$ cat src/rtl/wb_arbiter_2m_pkg.sv
// rtl/wb_arbiter_2m_pkg.sv - shared types for the two-master wishbone arbiter
package wb_arbiter_2m_pkg;

  typedef enum logic [1:0] {
    ST_IDLE = 2'd0,
    ST_GNT0 = 2'd1,
    ST_GNT1 = 2'd2
  } arb_state_t;

  typedef logic mst_idx_t;

  localparam mst_idx_t MST0 = 1'b0;
  localparam mst_idx_t MST1 = 1'b1;

  function automatic arb_state_t gnt_state(input mst_idx_t m);
    return (m == MST1) ? ST_GNT1 : ST_GNT0;
  endfunction

endpackage

$ cat src/rtl/wb_arbiter_2m.sv
// rtl/wb_arbiter_2m.sv - round-robin two-master wishbone classic arbiter with stall watchdog
module wb_arbiter_2m
  import wb_arbiter_2m_pkg::*;
#(
  parameter int DATAW   = 32,
  parameter int ADDRW   = 20,
  parameter int TIMEOUT = 255
) (
  input  logic             clk,
  input  logic             rst,
  input  logic [ADDRW-1:0] wbm0_adr_i,
  input  logic [DATAW-1:0] wbm0_dat_i,
  output logic [DATAW-1:0] wbm0_dat_o,
  input  logic             wbm0_we_i,
  input  logic             wbm0_stb_i,
  input  logic             wbm0_cyc_i,
  output logic             wbm0_ack_o,
  output logic             wbm0_err_o,
  input  logic [ADDRW-1:0] wbm1_adr_i,
  input  logic [DATAW-1:0] wbm1_dat_i,
  output logic [DATAW-1:0] wbm1_dat_o,
  input  logic             wbm1_we_i,
  input  logic             wbm1_stb_i,
  input  logic             wbm1_cyc_i,
  output logic             wbm1_ack_o,
  output logic             wbm1_err_o,
  output logic [ADDRW-1:0] wbs_adr_o,
  output logic [DATAW-1:0] wbs_dat_o,
  input  logic [DATAW-1:0] wbs_dat_i,
  output logic             wbs_we_o,
  output logic             wbs_stb_o,
  output logic             wbs_cyc_o,
  input  logic             wbs_ack_i
);

  arb_state_t r_state;
  mst_idx_t   r_last_gnt;

  logic w_gnt0;
  logic w_gnt1;
  logic w_hold;
  logic w_timeout;

  // r_last_gnt starts at MST1 so master 0 wins the first tie.
  always_ff @(posedge clk) begin
    if (rst) begin
      r_state    <= ST_IDLE;
      r_last_gnt <= MST1;
    end else begin
      case (r_state)
        ST_IDLE: begin
          if (wbm0_cyc_i && (!wbm1_cyc_i || (r_last_gnt == MST1))) begin
            r_state    <= gnt_state(MST0);
            r_last_gnt <= MST0;
          end else if (wbm1_cyc_i) begin
            r_state    <= gnt_state(MST1);
            r_last_gnt <= MST1;
          end
        end
        ST_GNT0: begin
          if (!wbm0_cyc_i) begin
            if (wbm1_cyc_i) begin
              r_state    <= gnt_state(MST1);
              r_last_gnt <= MST1;
            end else begin
              r_state <= ST_IDLE;
            end
          end
        end
        ST_GNT1: begin
          if (!wbm1_cyc_i) begin
            if (wbm0_cyc_i) begin
              r_state    <= gnt_state(MST0);
              r_last_gnt <= MST0;
            end else begin
              r_state <= ST_IDLE;
            end
          end
        end
        default: r_state <= ST_IDLE;
      endcase
    end
  end

  assign w_gnt0 = (r_state == ST_GNT0);
  assign w_gnt1 = (r_state == ST_GNT1);
  assign w_hold = (w_gnt0 && wbm0_cyc_i) || (w_gnt1 && wbm1_cyc_i);

  always_comb begin
    wbs_adr_o  = '0;
    wbs_dat_o  = '0;
    wbs_we_o   = 1'b0;
    wbs_stb_o  = 1'b0;
    wbs_cyc_o  = 1'b0;
    wbm0_dat_o = '0;
    wbm0_ack_o = 1'b0;
    wbm0_err_o = 1'b0;
    wbm1_dat_o = '0;
    wbm1_ack_o = 1'b0;
    wbm1_err_o = 1'b0;
    if (w_gnt0) begin
      wbs_adr_o  = wbm0_adr_i;
      wbs_dat_o  = wbm0_dat_i;
      wbs_we_o   = wbm0_we_i;
      wbs_stb_o  = wbm0_stb_i;
      wbs_cyc_o  = wbm0_cyc_i;
      wbm0_dat_o = wbs_dat_i;
      wbm0_ack_o = wbs_ack_i;
      wbm0_err_o = w_timeout;
    end else if (w_gnt1) begin
      wbs_adr_o  = wbm1_adr_i;
      wbs_dat_o  = wbm1_dat_i;
      wbs_we_o   = wbm1_we_i;
      wbs_stb_o  = wbm1_stb_i;
      wbs_cyc_o  = wbm1_cyc_i;
      wbm1_dat_o = wbs_dat_i;
      wbm1_ack_o = wbs_ack_i;
      wbm1_err_o = w_timeout;
    end
  end

  generate
    if (TIMEOUT > 0) begin : g_wd
      localparam int CNTW = $clog2(TIMEOUT + 1);
      localparam logic [CNTW-1:0] CNT_MAX = CNTW'(TIMEOUT);

      logic [CNTW-1:0] r_wd_cnt;

      // Losing the grant or finishing a beat restarts the stall count.
      always_ff @(posedge clk) begin
        if (rst || !w_hold || !wbs_stb_o || wbs_ack_i || (r_wd_cnt == CNT_MAX)) begin
          r_wd_cnt <= '0;
        end else begin
          r_wd_cnt <= r_wd_cnt + 1'b1;
        end
      end

      assign w_timeout = wbs_stb_o && !wbs_ack_i && (r_wd_cnt == CNT_MAX);
    end else begin : g_no_wd
      assign w_timeout = 1'b0;
    end
  endgenerate

endmodule

$ cat config.mk
export PLATFORM = ihp-sg13g2
export DESIGN_NAME = wb_arbiter_2m
export DESIGN_NICKNAME = d
export VERILOG_FILES = /design/src/rtl/wb_arbiter_2m_pkg.sv /design/src/rtl/wb_arbiter_2m.sv
export SDC_FILE = /design/constraint.sdc
export NUM_CORES = 1
export LEC_CHECK = 0
export BUFFER_PORTS_ARGS = -buffer_cell sg13g2_buf_2
export CAP_MARGIN = 5
export CORE_MARGIN = 35
export CORE_UTILIZATION = 29
export CTS_BUF_LIST = sg13g2_buf_4
export DETAILED_ROUTE_END_ITERATION = 10
export PLACE_DENSITY_LB_ADDON = 0.1
export REMOVE_ABC_BUFFERS = 1
export SETUP_SLACK_MARGIN = 0.1
export SKIP_CTS_REPAIR_TIMING = 1
export SLEW_MARGIN = 25
export SYNTH_ARGS = -nofsm -noshare
export SYNTH_HDL_FRONTEND = slang
export SYNTH_SLANG_ARGS = --single-unit
$ cat constraint.sdc
create_clock -name clk -period 1 [get_ports clk]
set_input_delay 0.1 -clock clk [delete_from_list [all_inputs] [get_ports clk]]
set_output_delay 0.1 -clock clk [all_outputs]
set_load 0.005 [all_outputs]
Word level (Yosys, flattened, before mapping):

Cells that the tools add are included.

* word-level logic and storage cells: 62
* register bits after elaboration: 11

* reductions and logical operators: 19
* eq/ne operators: 7
* multiplexer cells: 32
* add/subtract/negate cells: 1

Operators with widths (count)
* $mux W32: 5
* $mux W20: 2
* $mux W1: 18
* $mux W2: 5
* $add A8 B1 Y8 const B: 1
* $eq A8 B8 Y1 const B: 1
* $logic_or A1 B1 Y1: 6
* $ne A2 B2 Y1 const B: 3
* $pmux W2 S3: 1
* $logic_and A1 B1 Y1: 5
* $logic_not A1 Y1: 4
* $reduce_and A4 Y1: 1
* $ne A3 B3 Y1 const B: 1
* $pmux W1 S3: 1
* $reduce_and A3 Y1: 1
* $reduce_bool A3 Y1: 1
* $eq A2 B1 Y1 const B: 1
* $eq A2 B2 Y1 const B: 1
* $logic_not A2 Y1: 1

Logic depth before layout (Yosys ltp):

Gate-level depths: netlist of run 1.

* depth in word-level cells: 8
* gate-level depth with buffers: 6
* gate-level depth less buffers: 4

Worst setup path after synthesis of run 1:

OpenSTA, ideal clock, no wires.

* path type: register to register
* start point: reg r_state[0]
* end point: reg g_wd.r_wd_cnt[7]
* arrival time: 826 ps
* slack: 52 ps
* stages on the path, launching flop included: 7
* required time: 878 ps
* buffers on the path: 2
* setup time: 122 ps
* cell sequence: dfrbpq_1 -> nor2b_2 -> buf_2 -> a22oi_1 -> or4_1 -> buf_4 -> nor2_1

* word-level cells in the longest chain between the ends: 8

Ends and longest elaborated chain
* start, declared: RTL line wb_arbiter_2m.sv:36 `arb_state_t r_state;`
* start signal, assigned: RTL line wb_arbiter_2m.sv:53 `r_state <= gnt_state(MST0);`
* start signal, assigned: RTL line wb_arbiter_2m.sv:56 `r_state <= gnt_state(MST1);`
* start signal, assigned: RTL line wb_arbiter_2m.sv:63 `r_state <= gnt_state(MST1);`
* $eq A2 B1 Y1 or $eq A2 B2 Y1 (tied branches): RTL line wb_arbiter_2m.sv:85, wb_arbiter_2m.sv:86
* $logic_and A1 B1 Y1: RTL line wb_arbiter_2m.sv:87 `assign w_hold = (w_gnt0 && wbm0_cyc_i) || (w_gnt1 && wbm1_cyc_i);`
* $logic_or A1 B1 Y1: RTL line wb_arbiter_2m.sv:87
* $logic_not A1 Y1: RTL line wb_arbiter_2m.sv:131 `if (rst || !w_hold || !wbs_stb_o || wbs_ack_i || (r_wd_cnt == CNT_MAX)) begin`
* $logic_or A1 B1 Y1: RTL line wb_arbiter_2m.sv:131
* $logic_or A1 B1 Y1 * (3 in series): RTL line wb_arbiter_2m.sv:131
* end signal, assigned: RTL line wb_arbiter_2m.sv:134 `r_wd_cnt <= r_wd_cnt + 1'b1;`
* end, declared: RTL line wb_arbiter_2m.sv:127 `logic [CNTW-1:0] r_wd_cnt;`

Every way passes the cells marked *; elsewhere a longest branch is shown, timed or not.
A chain may end at the register's enable or synchronous reset.

Final worst setup path of run 1:

* start point: reg r_state[1]
* end point: out wbs_dat_o[7]

* word-level cells in the longest chain between the ends: 3

Ends and longest elaborated chain
* $eq A2 B2 Y1: RTL line wb_arbiter_2m.sv:86 `assign w_gnt1 = (r_state == ST_GNT1);`
* $mux W32: RTL line wb_arbiter_2m.sv:110 `end else if (w_gnt1) begin`
* $mux W32 *: RTL line wb_arbiter_2m.sv:101 `if (w_gnt0) begin`
* end, declared: RTL line wb_arbiter_2m.sv:28 `output logic [DATAW-1:0] wbs_dat_o,`

Marked as above.

==> results.env, run 1 <==
TIMING.FINAL.CRIT_SHARE=1.16
AVGVIACOUNTPERCELL=5.51
SYNTH-WARNING-COUNT=1
CRIT_END='wbs_dat_o[7]'
RSZ_0062_RAISED_AFTER_GLOBAL_ROUTING='yes'
REG2REG_DEPTH=7
TIMING_WORST_SLEW_PIN_VALUE_PS=129
NUMBER_OF_PLACEMENT_ROWS=24
POST-DP-HPWL_UM=18700
DPL.CELL_COUNT=550
YOSYS_REGISTER_BITS=11
DRT-TOTAL-WL_UM=22500
FAILING_CHECKS='setup timing'
OUTCOME='complete, but fails checks'
GRT_FIRST_PASS_WIRELENGTH_UM=24900
CTS-BUFFERS-INSERTED=3
POSTSYNTHAREAPERCELL_UM2=10.4
DRT_DRC_VIOLATIONS_LEFT=0
ROUTE.VIAS.TOTAL=3184
NETLIST_AREA_UM2=2640
INSTANCES_NO_FILL=578
LAYOUT.FILLER_CELLS=363
FINAL_ANTENNA_NET_COUNT=0
FINALINSTANCEAREA_UM2=6800
CLOCKBUFFERDEPTH=2
POWER.DENSITY_nW_PER_UM2=281
FINAL-HOLD-VIOLATION-COUNT=0
WIRE_PER_INST_UM=38.8
IO_BUFFERS=267
CRIT-REG2REG-CAPTURE='g_wd.r_wd_cnt[6]$_SDFF_PP0_'
CTS_SINKS=11
TAPS=0
DRT_PRE_ANTENNA_ITERS=4
ANTENNA_CELLS=0
H-TREE-DEPTH=1
DRV.MAX_CAP_VIOLATION_COUNT=0
INSERTION_DELAY_PS=170
CTS.CLK_SLEW.WORST_PATHS_PS=40
IR_WORST_VDD_uV=4930
CRIT_START='r_state[1]$_SDFFE_PP0P_'
TIMING.SETUP.TNS_PS=-11640
SEQ_AREA_FRAC_SYNTH=0.204
WHS_PATH_DEPTH=2
WL_METAL2_UM=11600
POST_LAYOUT_MINIMUM_CYCLE_TIME_PS=1160
RRSETUPSLACK_PS=-80
DIE_HEIGHT_UM=165
FINAL_SETUP_SLACK_OF_THE_WORST_PATH_PS=-160
FINALNETCOUNT=724
SYN-INSTANCE-COUNT=253
SYNTH.AREA.TOP_CELLS='sg13g2_a22oi_1, sg13g2_and2_1, sg13g2_dfrbpq_1'
SETUP-VIOLATIONS-FINAL=128
DRV_SLEW=0
SYNTH_COMMON_CELLS='sg13g2_and2_1, sg13g2_inv_1, sg13g2_a22oi_1'
PLACED_CELL_AREA_UM2=5600
GLOBAL_ROUTE.USAGE.TOTAL=0.0896
SYN2LAYOUT_AREA_GROWTH_PCT=158
ENDPOINT_KIND='output pin'
CORE_AREA_UM2=8620
VIA_COUNT_OF_THE_FIRST_GLOBAL_ROUTING_PASS=2662
ANTENNA_FOUND_INITIAL=0
TIMING.MAX_SLEW.REL_SLACK=0.949
TOP_LEVEL_PORTS=268
WORST-ENDPOINT-ARRIVAL_PS=1060
PATH_MAX_FANOUT=7
FLOORPLAN.INITIALDENSITY=0.306
CRITPATHKIND='reg2out'
FINAL_WEIGHTED_CONGESTION_IN_ROUTABILITY_DRIVEN_PLACEMENT=0.705
HOLD_PATH.CLASS='in2reg'
CRIT_REQUIRED_PS=900
MAXIMUM_NUMBER_OF_PINS_ON_ONE_NET_BEFORE_GLOBAL_ROUTE_REPAIR=9
NETLIST.AREA_LEADER.SHARE=0.239
NUMBER_OF_MAX_FANOUT_VIOLATIONS_IN_THE_FINAL_REPORT=0
TIMING.CRITICAL_PATH.FROM_TYPE='flop'
POST-SYNTH-TOP-COUNT-CELL='sg13g2_and2_1'
SYNTHDISTINCTLIBCELLS=23
FP.DIEAREA_UM2=27400
POSTSYNTH.TOPFLOPCELL='sg13g2_dfrbpq_1'
GLOBAL_ROUTE.OVERFLOW_TOTAL=0
MASTER_CELL_OF_THE_CLOCK_ROOT_BUFFER='sg13g2_buf_4'
RATIO_OF_CELLS_WITH_DRIVE_ABOVE_1_IN_THE_FINAL_LAYOUT=0.569
POWER_LEAKAGE_uW=0.208
FIN_SKEW_PS=3.29
CRIT-REG2REG-LAUNCH='r_state[1]$_SDFFE_PP0P_'
WL_METAL4_UM=917
ACHIEVABLE-FREQUENCY_MHz=862
DETAILROUTE.WIRELENGTH.METAL3_UM=9950
NUMBER_OF_VIOLATIONS_REPORTED_AT_THE_END_OF_DETAILED_ROUTING_ITERATION_0=321
YOSYSTOPAREACELL='sg13g2_a22oi_1'
DIE_WIDTH_UM=165
TRITONCTS='built'
-- state kept, by name (all words and copies together) (netlist names) --
register / count
r_last_gnt: 1
r_state: 2
g_wd.r_wd_cnt: 8
-- logic make-up after synthesis --
kind of cell    Yosys count  synth area share
buf+inv                  80             0.187
compound gates           60             0.246
other cells               1           0.00275
flops                    11             0.204
xor+xnor                  7            0.0385
simple gates             94             0.321
-- layout make-up --
cell class	instances	area, µm²	area share
clock buffers	3	43.5	0.00640
repair buffers	332	4170	0.614
flip-flops and latches	11	541	0.0795
multi-input cells	161	1640	0.241
clock inverters	1	5.44	0.000800
tie cells	11	79.8	0.0117
inverters	59	321	0.0472
-- per-stage QoR --
stage	power (µW)	setup WS, ps	hold slack, ps	utilization
after floorplan	843	-1620	158	-
after global placement	1410	21.4	249	0.650
after detailed placement	1420	-42.9	260	0.650
after CTS	1630	-231	81.6	0.656
after global routing	1990	-239	88.1	0.789
final	1910	-160	79.1	0.789
-- cell usage in the layout, fill, tap and decap left out --
cell	synthesis	final
sg13g2_nand2b_1	1	1
sg13g2_buf_4	1	3
sg13g2_nor3_1	2	2
sg13g2_xor2_1	5	5
sg13g2_a21oi_1	2	2
sg13g2_inv_1	59	60
sg13g2_nor2_2	0	10
sg13g2_tiehi	1	11
sg13g2_or2_1	2	2
sg13g2_a22oi_1	58	58
sg13g2_or3_1	1	1
sg13g2_nor2b_2	1	2
sg13g2_buf_16	0	27
sg13g2_dfrbpq_1	11	10
sg13g2_dfrbpq_2	0	1
sg13g2_or4_1	1	1
sg13g2_nand2_1	4	4
sg13g2_buf_2	7	271
sg13g2_buf_1	13	19
sg13g2_buf_8	0	15
sg13g2_nand4_1	1	1
sg13g2_nor2b_1	2	1
sg13g2_nand3_1	2	2
sg13g2_and2_1	66	66
sg13g2_and4_1	1	1
sg13g2_xnor2_1	2	2
-- worst min-delay path by stage --
stage / from / end / slack, ps
floorplan: rst / r_state[0]$_SDFFE_PP0P_ / 160
global placement: rst / r_state[0]$_SDFFE_PP0P_ / 250
detailed placement: rst / r_state[1]$_SDFFE_PP0P_ / 260
CTS: rst / r_state[1]$_SDFFE_PP0P_ / 80
global route: rst / r_state[0]$_SDFFE_PP0P_ / 90
finish: rst / r_state[1]$_SDFFE_PP0P_ / 80
-- report_power, final --
part | switching (µW) | internal, µW
registers | 3.91 | 601
clock network | 94.1 | 113
logic | 426 | 671
-- worst max-delay path, stage by stage, from the launching register on --
cell and delay, ps:
sg13g2_dfrbpq_1 180, sg13g2_buf_2 80, sg13g2_nor2b_2 100, sg13g2_buf_8 140, sg13g2_buf_16 90, sg13g2_buf_16 70, sg13g2_a22oi_1 80, sg13g2_inv_1 60
sg13g2_buf_2 90
-- routing by layer --
metal	part of all wire	GRT usage	vias to the layer above
Metal5	0.00071	0	-
Metal4	0.041	0	4
Metal3	0.44	0.147	174
Metal2	0.52	0.219	1546
Metal1	-	-	1460
No activity file was read; power rests on OpenSTA's default activity.
==> inputs of run 2 (changes only) <==
PLACE_DENSITY = 0.84   (was default)
PLACE_DENSITY_LB_ADDON = default   (was 0.1)
SLEW_MARGIN = default   (was 25)
==> run 2 against run 1 <==
Compared with the run above:
- the run still ends with setup timing unresolved
- flip-flop and latch count did not move
- clock skew fell by 2.1 ps
- final area fell by 1.5%
- sequential share of layout area rose by 0.093 points
- worst setup slack got worse by 31 ps
- utilization fell by 1.2 points
- largest cell class unchanged
==> results.env, run 2 (synthesis results as in run 1) <==
OUTCOME='complete, but fails checks'
FAILING_CHECKS='setup timing'
WORST-ENDPOINT-ARRIVAL_PS=1090  # +30 ps
FINALNETCOUNT=718  # -0.83%
MOSTFREQUENTLAYOUTCELLS='sg13g2_buf_2, sg13g2_and2_1, sg13g2_inv_1'
PATH_MAX_FANOUT=4  # -3
TRITONCTS='built'
TOP_LEVEL_PORTS=268  # unchanged
DP_SLACK_PS=-65.5  # -22.6 ps
REGMOSTFLOPS='g_wd.r_wd_cnt'
FINAL_WEIGHTED_CONGESTION_IN_ROUTABILITY_DRIVEN_PLACEMENT=0.677  # -3.9%
HOLD_PATH.CLASS='in2reg'
WHS_PATH_DEPTH=2  # unchanged
SETUP-VIOLATIONS-FINAL=128  # unchanged
NUMBER_OF_FLIP_FLOPS_IN_THE_LARGEST_REGISTER=8  # unchanged
DIE_WIDTH_UM=165  # unchanged
TIMING.SETUP.TNS_PS=-13360  # -1730 ps
CORE_AREA_UM2=8620  # unchanged
ANTENNA_CELLS=0  # unchanged
POST_LAYOUT_MINIMUM_CYCLE_TIME_PS=1190  # +30.7 ps
PLACED_CELL_AREA_UM2=5480  # -2.3%
FINALINSTANCEAREA_UM2=6700  # -1.5%
RSZ_0062_RAISED_AFTER_GLOBAL_ROUTING='yes'
FIN_SKEW_PS=1.22  # -2.07 ps
RATIO_OF_CELLS_WITH_DRIVE_ABOVE_1_IN_THE_FINAL_LAYOUT=0.565  # -0.00452
DIE_HEIGHT_UM=165  # unchanged
FLOORPLAN.INITIALDENSITY=0.306  # unchanged
GLOBAL_ROUTE.OVERFLOW_TOTAL=0  # unchanged
FINAL_ANTENNA_NET_COUNT=0  # unchanged
CTS_SINKS=11  # unchanged
POWER_LEAKAGE_uW=0.213  # +2.8%
REG2REG_DEPTH=5  # -2
CRIT_REQUIRED_PS=900  # about the same
CRITPATHKIND='reg2out'
POST-DP-HPWL_UM=19300  # +2.9%
LAYOUT.CELLS.MOST_COMMON='sg13g2_buf_2'
DRT-TOTAL-WL_UM=22800  # +1.4%
DRV.MAX_CAP_VIOLATION_COUNT=0  # unchanged
VIA_COUNT_OF_THE_FIRST_GLOBAL_ROUTING_PASS=2755  # +3.5%
GLOBAL_ROUTE.USAGE.TOTAL=0.0921  # +0.00252
CTS-BUFFERS-INSERTED=3  # unchanged
TIMING.CRITICAL_PATH.FROM_TYPE='flop'
REG_TOP3='g_wd.r_wd_cnt (8), r_state (2), r_last_gnt (1)'
CTS.CLK_SLEW.WORST_PATHS_PS=40  # about the same
ANTENNA_FOUND_INITIAL=0  # unchanged
INSERTION_DELAY_PS=170  # about the same
MAXIMUM_NUMBER_OF_PINS_ON_ONE_NET_BEFORE_GLOBAL_ROUTE_REPAIR=9  # unchanged
TIMING.FINAL.CRIT_SHARE=1.19  # +0.0307
TIMING_WORST_SLEW_PIN_VALUE_PS=151  # +21.8 ps
H-TREE-DEPTH=1  # unchanged
FINAL-HOLD-VIOLATION-COUNT=0  # unchanged
FP.DIEAREA_UM2=27400  # unchanged
DRT_DRC_VIOLATIONS_LEFT=0  # unchanged
INSTANCES_NO_FILL=572  # -1.0%
AVGVIACOUNTPERCELL=5.54  # +0.60%
WIRE_PER_INST_UM=39.8  # +2.5%
CLOCKBUFFERDEPTH=2  # unchanged
SYN2LAYOUT_AREA_GROWTH_PCT=154
POWER.DENSITY_nW_PER_UM2=283  # +0.70%
ACHIEVABLE-FREQUENCY_MHz=840  # -2.6%
NUMBER_OF_VIOLATIONS_REPORTED_AT_THE_END_OF_DETAILED_ROUTING_ITERATION_0=340  # +5.9%
TIMING.MAX_SLEW.REL_SLACK=0.940  # -0.00868
NUMBER_OF_MAX_FANOUT_VIOLATIONS_IN_THE_FINAL_REPORT=0  # unchanged
MASTER_CELL_OF_THE_CLOCK_ROOT_BUFFER='sg13g2_buf_4'
GRT_FIRST_PASS_WIRELENGTH_UM=25600  # +2.5%
FINAL_SETUP_SLACK_OF_THE_WORST_PATH_PS=-190  # -30.7 ps
IR_WORST_VDD_uV=7300  # +48%
DPL.CELL_COUNT=555  # +0.91%
DRT_PRE_ANTENNA_ITERS=4  # unchanged
NUMBER_OF_PLACEMENT_ROWS=24  # unchanged
UTILIZATION=0.777  # -0.0118
IO_BUFFERS=267  # unchanged
TAPS=0  # unchanged
DRV_SLEW=0  # unchanged
ENDPOINT_KIND='output pin'
ROUTE.VIAS.TOTAL=3170  # -0.44%
-- run 2: layer usage --
layer	wire length (µm)	track usage	vias up
Metal2	11600	0.227	1492
Metal1	-	-	1452
Metal4	1490	0.00265	6
Metal5	6	0.000922	-
Metal3	9650	0.146	220
-- run 2: worst paths after layout --
check                              startpoint                          end  slack (ps)
setup / recovery      r_state[0]$_SDFFE_PP0P_                   wbm0_err_o        -190
hold / removal                            rst      r_state[0]$_SDFFE_PP0P_          80
setup reg to reg      r_state[0]$_SDFFE_PP0P_  g_wd.r_wd_cnt[0]$_SDFF_PP0_         -10
hold reg to reg   g_wd.r_wd_cnt[3]$_SDFF_PP0_  g_wd.r_wd_cnt[3]$_SDFF_PP0_         370
-- run 2: per-stage QoR --
stage | total power, µW | hold WS (ps)
CTS | 1600 | 69.2
floorplan | 843 | 158
global placement | 1370 | 251
finish | 1890 | 80.3
global route | 1980 | 63.7
detailed placement | 1390 | 254
-- run 2: report_power, final --
group,switching (µW),internal [µW]
registers,4.17,600
clock network,95.3,113
logic,424,657
-- run 2: critical path, cell delays in order, from the launching register on --
cell,delay [ps]
sg13g2_dfrbpq_1,210
sg13g2_nor2b_2,180
sg13g2_a22oi_1,140
sg13g2_buf_1,90
sg13g2_or3_1,150
sg13g2_nor2_1,60
sg13g2_buf_2,90
-- run 2: area by class of cell --
cell class / count / area, µm²
Inverter: 59 / 321
Tie cell: 11 / 79.8
Clock buffer: 3 / 43.5
Fill cell: 362 / 1920
Clock inverter: 1 / 5.44
Timing Repair Buffer: 326 / 4080
Sequential cell: 11 / 539
Multi-Input combinational cell: 161 / 1630
==> inputs of run 3 (changes only) <==
HOLD_SLACK_MARGIN = 0.15   (was default)
REMOVE_ABC_BUFFERS = default   (was 1)
SLEW_MARGIN = 20   (was default)
==> run 3 against run 2 <==
Compared with the run above:
- the run still ends with setup timing unresolved
- combinational power is essentially flat
- sequential share of layout area shrank 0.053 points
- clock skew increased by 1.7 ps
- maximum frequency is 4.7% lower
- critical endpoint is now wbs_dat_o[27]
- critical path depth is 3 higher
- final cell count rose by 1.7%
- total power rose by 0.35%
- via count down 0.63%
- register-to-register slack worse by 120 ps
- worst hold slack improved by 120 ps
- die area stayed put
==> results.env, run 3 (synthesis results as in run 1) <==
CRITICAL-PATH-TOP-DELAY-FAMILY='buffers and inverters'
REGMOSTFLOPS='g_wd.r_wd_cnt'
DIE_HEIGHT_UM=165  # unchanged
NUMBER_OF_PLACEMENT_ROWS=24  # unchanged
POWER_LEAKAGE_uW=0.214  # +0.18%
WL_METAL2_UM=10500  # -9.7%
NUMBER_OF_MAX_FANOUT_VIOLATIONS_IN_THE_FINAL_REPORT=0  # unchanged
GLOBAL_ROUTE.OVERFLOW_TOTAL=0  # unchanged
ANTENNA_FOUND_INITIAL=0  # unchanged
LAYOUT.FILLER_CELLS=325  # -10%
DETAILROUTE.WIRELENGTH.METAL3_UM=10300  # +6.6%
GRT_FIRST_PASS_WIRELENGTH_UM=24600  # -3.9%
AVGVIACOUNTPERCELL=5.41  # -2.3%
INSTANCES_NO_FILL=582  # +1.7%
FAILING_CHECKS='setup timing'
ANTENNA_CELLS=0  # unchanged
REG_TOP3='g_wd.r_wd_cnt (8), r_state (2), r_last_gnt (1)'
FLOORPLAN.INITIALDENSITY=0.306  # unchanged
DRV.MAX_CAP_VIOLATION_COUNT=0  # unchanged
CRIT-REG2REG-CAPTURE='g_wd.r_wd_cnt[3]$_SDFF_PP0_'
WL_METAL4_UM=1180  # -21%
WORSTPATHBUFFERINVERTERCOUNT=7  # +5
FINAL-HOLD-VIOLATION-COUNT=0  # unchanged
POST_LAYOUT_MINIMUM_CYCLE_TIME_PS=1250  # +59.1 ps
MASTER_CELL_OF_THE_CLOCK_ROOT_BUFFER='sg13g2_buf_4'
TIMING.SETUP.TNS_PS=-16160  # -2800 ps
DRT_PRE_ANTENNA_ITERS=4  # unchanged
TOP_LEVEL_PORTS=268  # unchanged
POST-DP-HPWL_UM=18200  # -5.4%
CRITPATHKIND='reg2out'
HOLD_PATH.CLASS='in2reg'
CTS_SINKS=11  # unchanged
LAYOUT.CELLS.MOST_COMMON='sg13g2_buf_2'
H-TREE-DEPTH=1  # unchanged
WIRE_PER_INST_UM=37.8  # -5.0%
CORE_AREA_UM2=8620  # unchanged
ROUTE.VIAS.TOTAL=3150  # -0.63%
MAXIMUM_NUMBER_OF_PINS_ON_ONE_NET_BEFORE_GLOBAL_ROUTE_REPAIR=9  # unchanged
REG2REG_DEPTH=7  # +2
CRIT_TOP_CELL='sg13g2_buf_16'
MIN_DELAY_WORST_ENDPOINT='r_last_gnt$_SDFFE_PP1P_'
IO_BUFFERS=267  # unchanged
RSZ_0062_RAISED_AFTER_GLOBAL_ROUTING='yes'
WHS_PATH_DEPTH=3  # +1
TIMING.CRITICAL_PATH.FROM_TYPE='flop'
FIN_SKEW_PS=2.95  # +1.73 ps
CRIT-REG2REG-LAUNCH='r_state[1]$_SDFFE_PP0P_'
DIE_WIDTH_UM=165  # unchanged
ACHIEVABLE-FREQUENCY_MHz=800  # -4.7%
CTS-BUFFERS-INSERTED=3  # unchanged
MOSTFREQUENTLAYOUTCELLS='sg13g2_buf_2, sg13g2_and2_1, sg13g2_inv_1'
DRT-TOTAL-WL_UM=22000  # -3.3%
TIMING_WORST_SLEW_PIN_VALUE_PS=136  # -14.4 ps
NUMBER_OF_VIOLATIONS_REPORTED_AT_THE_END_OF_DETAILED_ROUTING_ITERATION_0=319  # -6.2%
DRV_SLEW=0  # unchanged
FINAL_SETUP_SLACK_OF_THE_WORST_PATH_PS=-250  # -59.1 ps
SYN2LAYOUT_AREA_GROWTH_PCT=157
RATIO_OF_CELLS_WITH_DRIVE_ABOVE_1_IN_THE_FINAL_LAYOUT=0.562  # -0.00283
RRSETUPSLACK_PS=-130  # -120 ps
UTILIZATION=0.785  # +0.00779
OUTCOME='complete, but fails checks'
SETUP-VIOLATIONS-FINAL=131  # +2.3%
CP_CELL_SEQUENCE='buf_2 -> nor2b_2 -> buf_8 -> buf_16 -> buf_16 -> buf_16 -> a22oi_1 -> inv_1 -> buf_2'
PATH_MAX_FANOUT=8  # +4
VIA_COUNT_OF_THE_FIRST_GLOBAL_ROUTING_PASS=2673  # -3.0%
CRIT_PATH_MAX_INCR_DELAY_PS=190  # -20 ps
DRT_DRC_VIOLATIONS_LEFT=0  # unchanged
GLOBAL_ROUTE.USAGE.TOTAL=0.0892  # -0.00292
TRITONCTS='built'
INSERTION_DELAY_PS=170  # about the same
TIMING.MAX_SLEW.REL_SLACK=0.946  # +0.00573
NUMBER_OF_FLIP_FLOPS_IN_THE_LARGEST_REGISTER=8  # unchanged
IR_WORST_VDD_uV=2540  # -65%
CRIT_SLOWEST_CELL='sg13g2_dfrbpq_1'
CLOCKBUFFERDEPTH=2  # unchanged
TIMING.FINAL.CRIT_SHARE=1.25  # +0.0591
FINAL_WEIGHTED_CONGESTION_IN_ROUTABILITY_DRIVEN_PLACEMENT=0.666  # -1.7%
POWER.DENSITY_nW_PER_UM2=281  # -0.64%
FP.DIEAREA_UM2=27400  # unchanged
CRIT_REQUIRED_PS=900  # about the same
FINAL.HOLD.WORST_SLACK_PS=197  # +117 ps
ENDPOINT_KIND='output pin'
DPL.CELL_COUNT=559  # +0.72%
WORST-ENDPOINT-ARRIVAL_PS=1150  # +60 ps
FINAL_ANTENNA_NET_COUNT=0  # unchanged
TAPS=0  # unchanged
CTS.CLK_SLEW.WORST_PATHS_PS=40  # about the same
FINALNETCOUNT=728  # +1.4%
HOLD_START='wbm0_cyc_i'
## run 3: per-layer routing
layer,part of all wire,global-route usage,vias to the layer above
Metal5,0.0021,0,-
Metal4,0.054,0.000331,2
Metal3,0.47,0.154,181
Metal2,0.48,0.208,1494
Metal1,-,-,1473
## run 3: final cells by class
class / count / area (µm²) / share of cell area
Clock buffer: 3 / 43.5 / 0.00643
Clock inverter: 1 / 5.44 / 0.000804
Inverter: 59 / 321 / 0.0474
Multi-Input combinational cell: 161 / 1640 / 0.242
Sequential cell: 11 / 541 / 0.0799
Tie cell: 11 / 79.8 / 0.0118
Timing Repair Buffer: 336 / 4140 / 0.612
## run 3: stage by stage
step,total power (µW),setup WS (ps),cell area (µm²)
finish,1900,-250,6770
global route,1980,-297,6770
CTS,1560,-340,5400
detailed placement,1340,-148,5350
global placement,1320,-42.1,5340
floorplan,846,79.4,2710
## run 3: worst max-delay path by stage
| stage | start | to | slack (ps) | cells past startpoint |
|---|---|---|---|---|
| after floorplan | r_state[0]$_SDFFE_PP0P_ | g_wd.r_wd_cnt[7]$_SDFF_PP0_ | 80 | 6 |
| after global placement | r_state[1]$_SDFFE_PP0P_ | wbs_dat_o[31] | -40 | 8 |
| after detailed placement | r_state[1]$_SDFFE_PP0P_ | wbs_adr_o[12] | -150 | 8 |
| after CTS | r_state[1]$_SDFFE_PP0P_ | wbs_adr_o[12] | -340 | 8 |
| after global routing | r_state[1]$_SDFFE_PP0P_ | wbs_dat_o[27] | -300 | 9 |
| final | r_state[1]$_SDFFE_PP0P_ | wbs_dat_o[27] | -250 | 9 |
## run 3: tightest hold or removal path, stage by stage
cell and delay, ps:
sg13g2_buf_2 70, sg13g2_a21oi_1 60, sg13g2_or2_1 100
## run 3: where the power goes
group          switching (µW)  internal [µW]  total [µW]
clock                     102            113         215
sequential               4.02            601         605
combinational             421            660        1080
total                     527           1370        1900
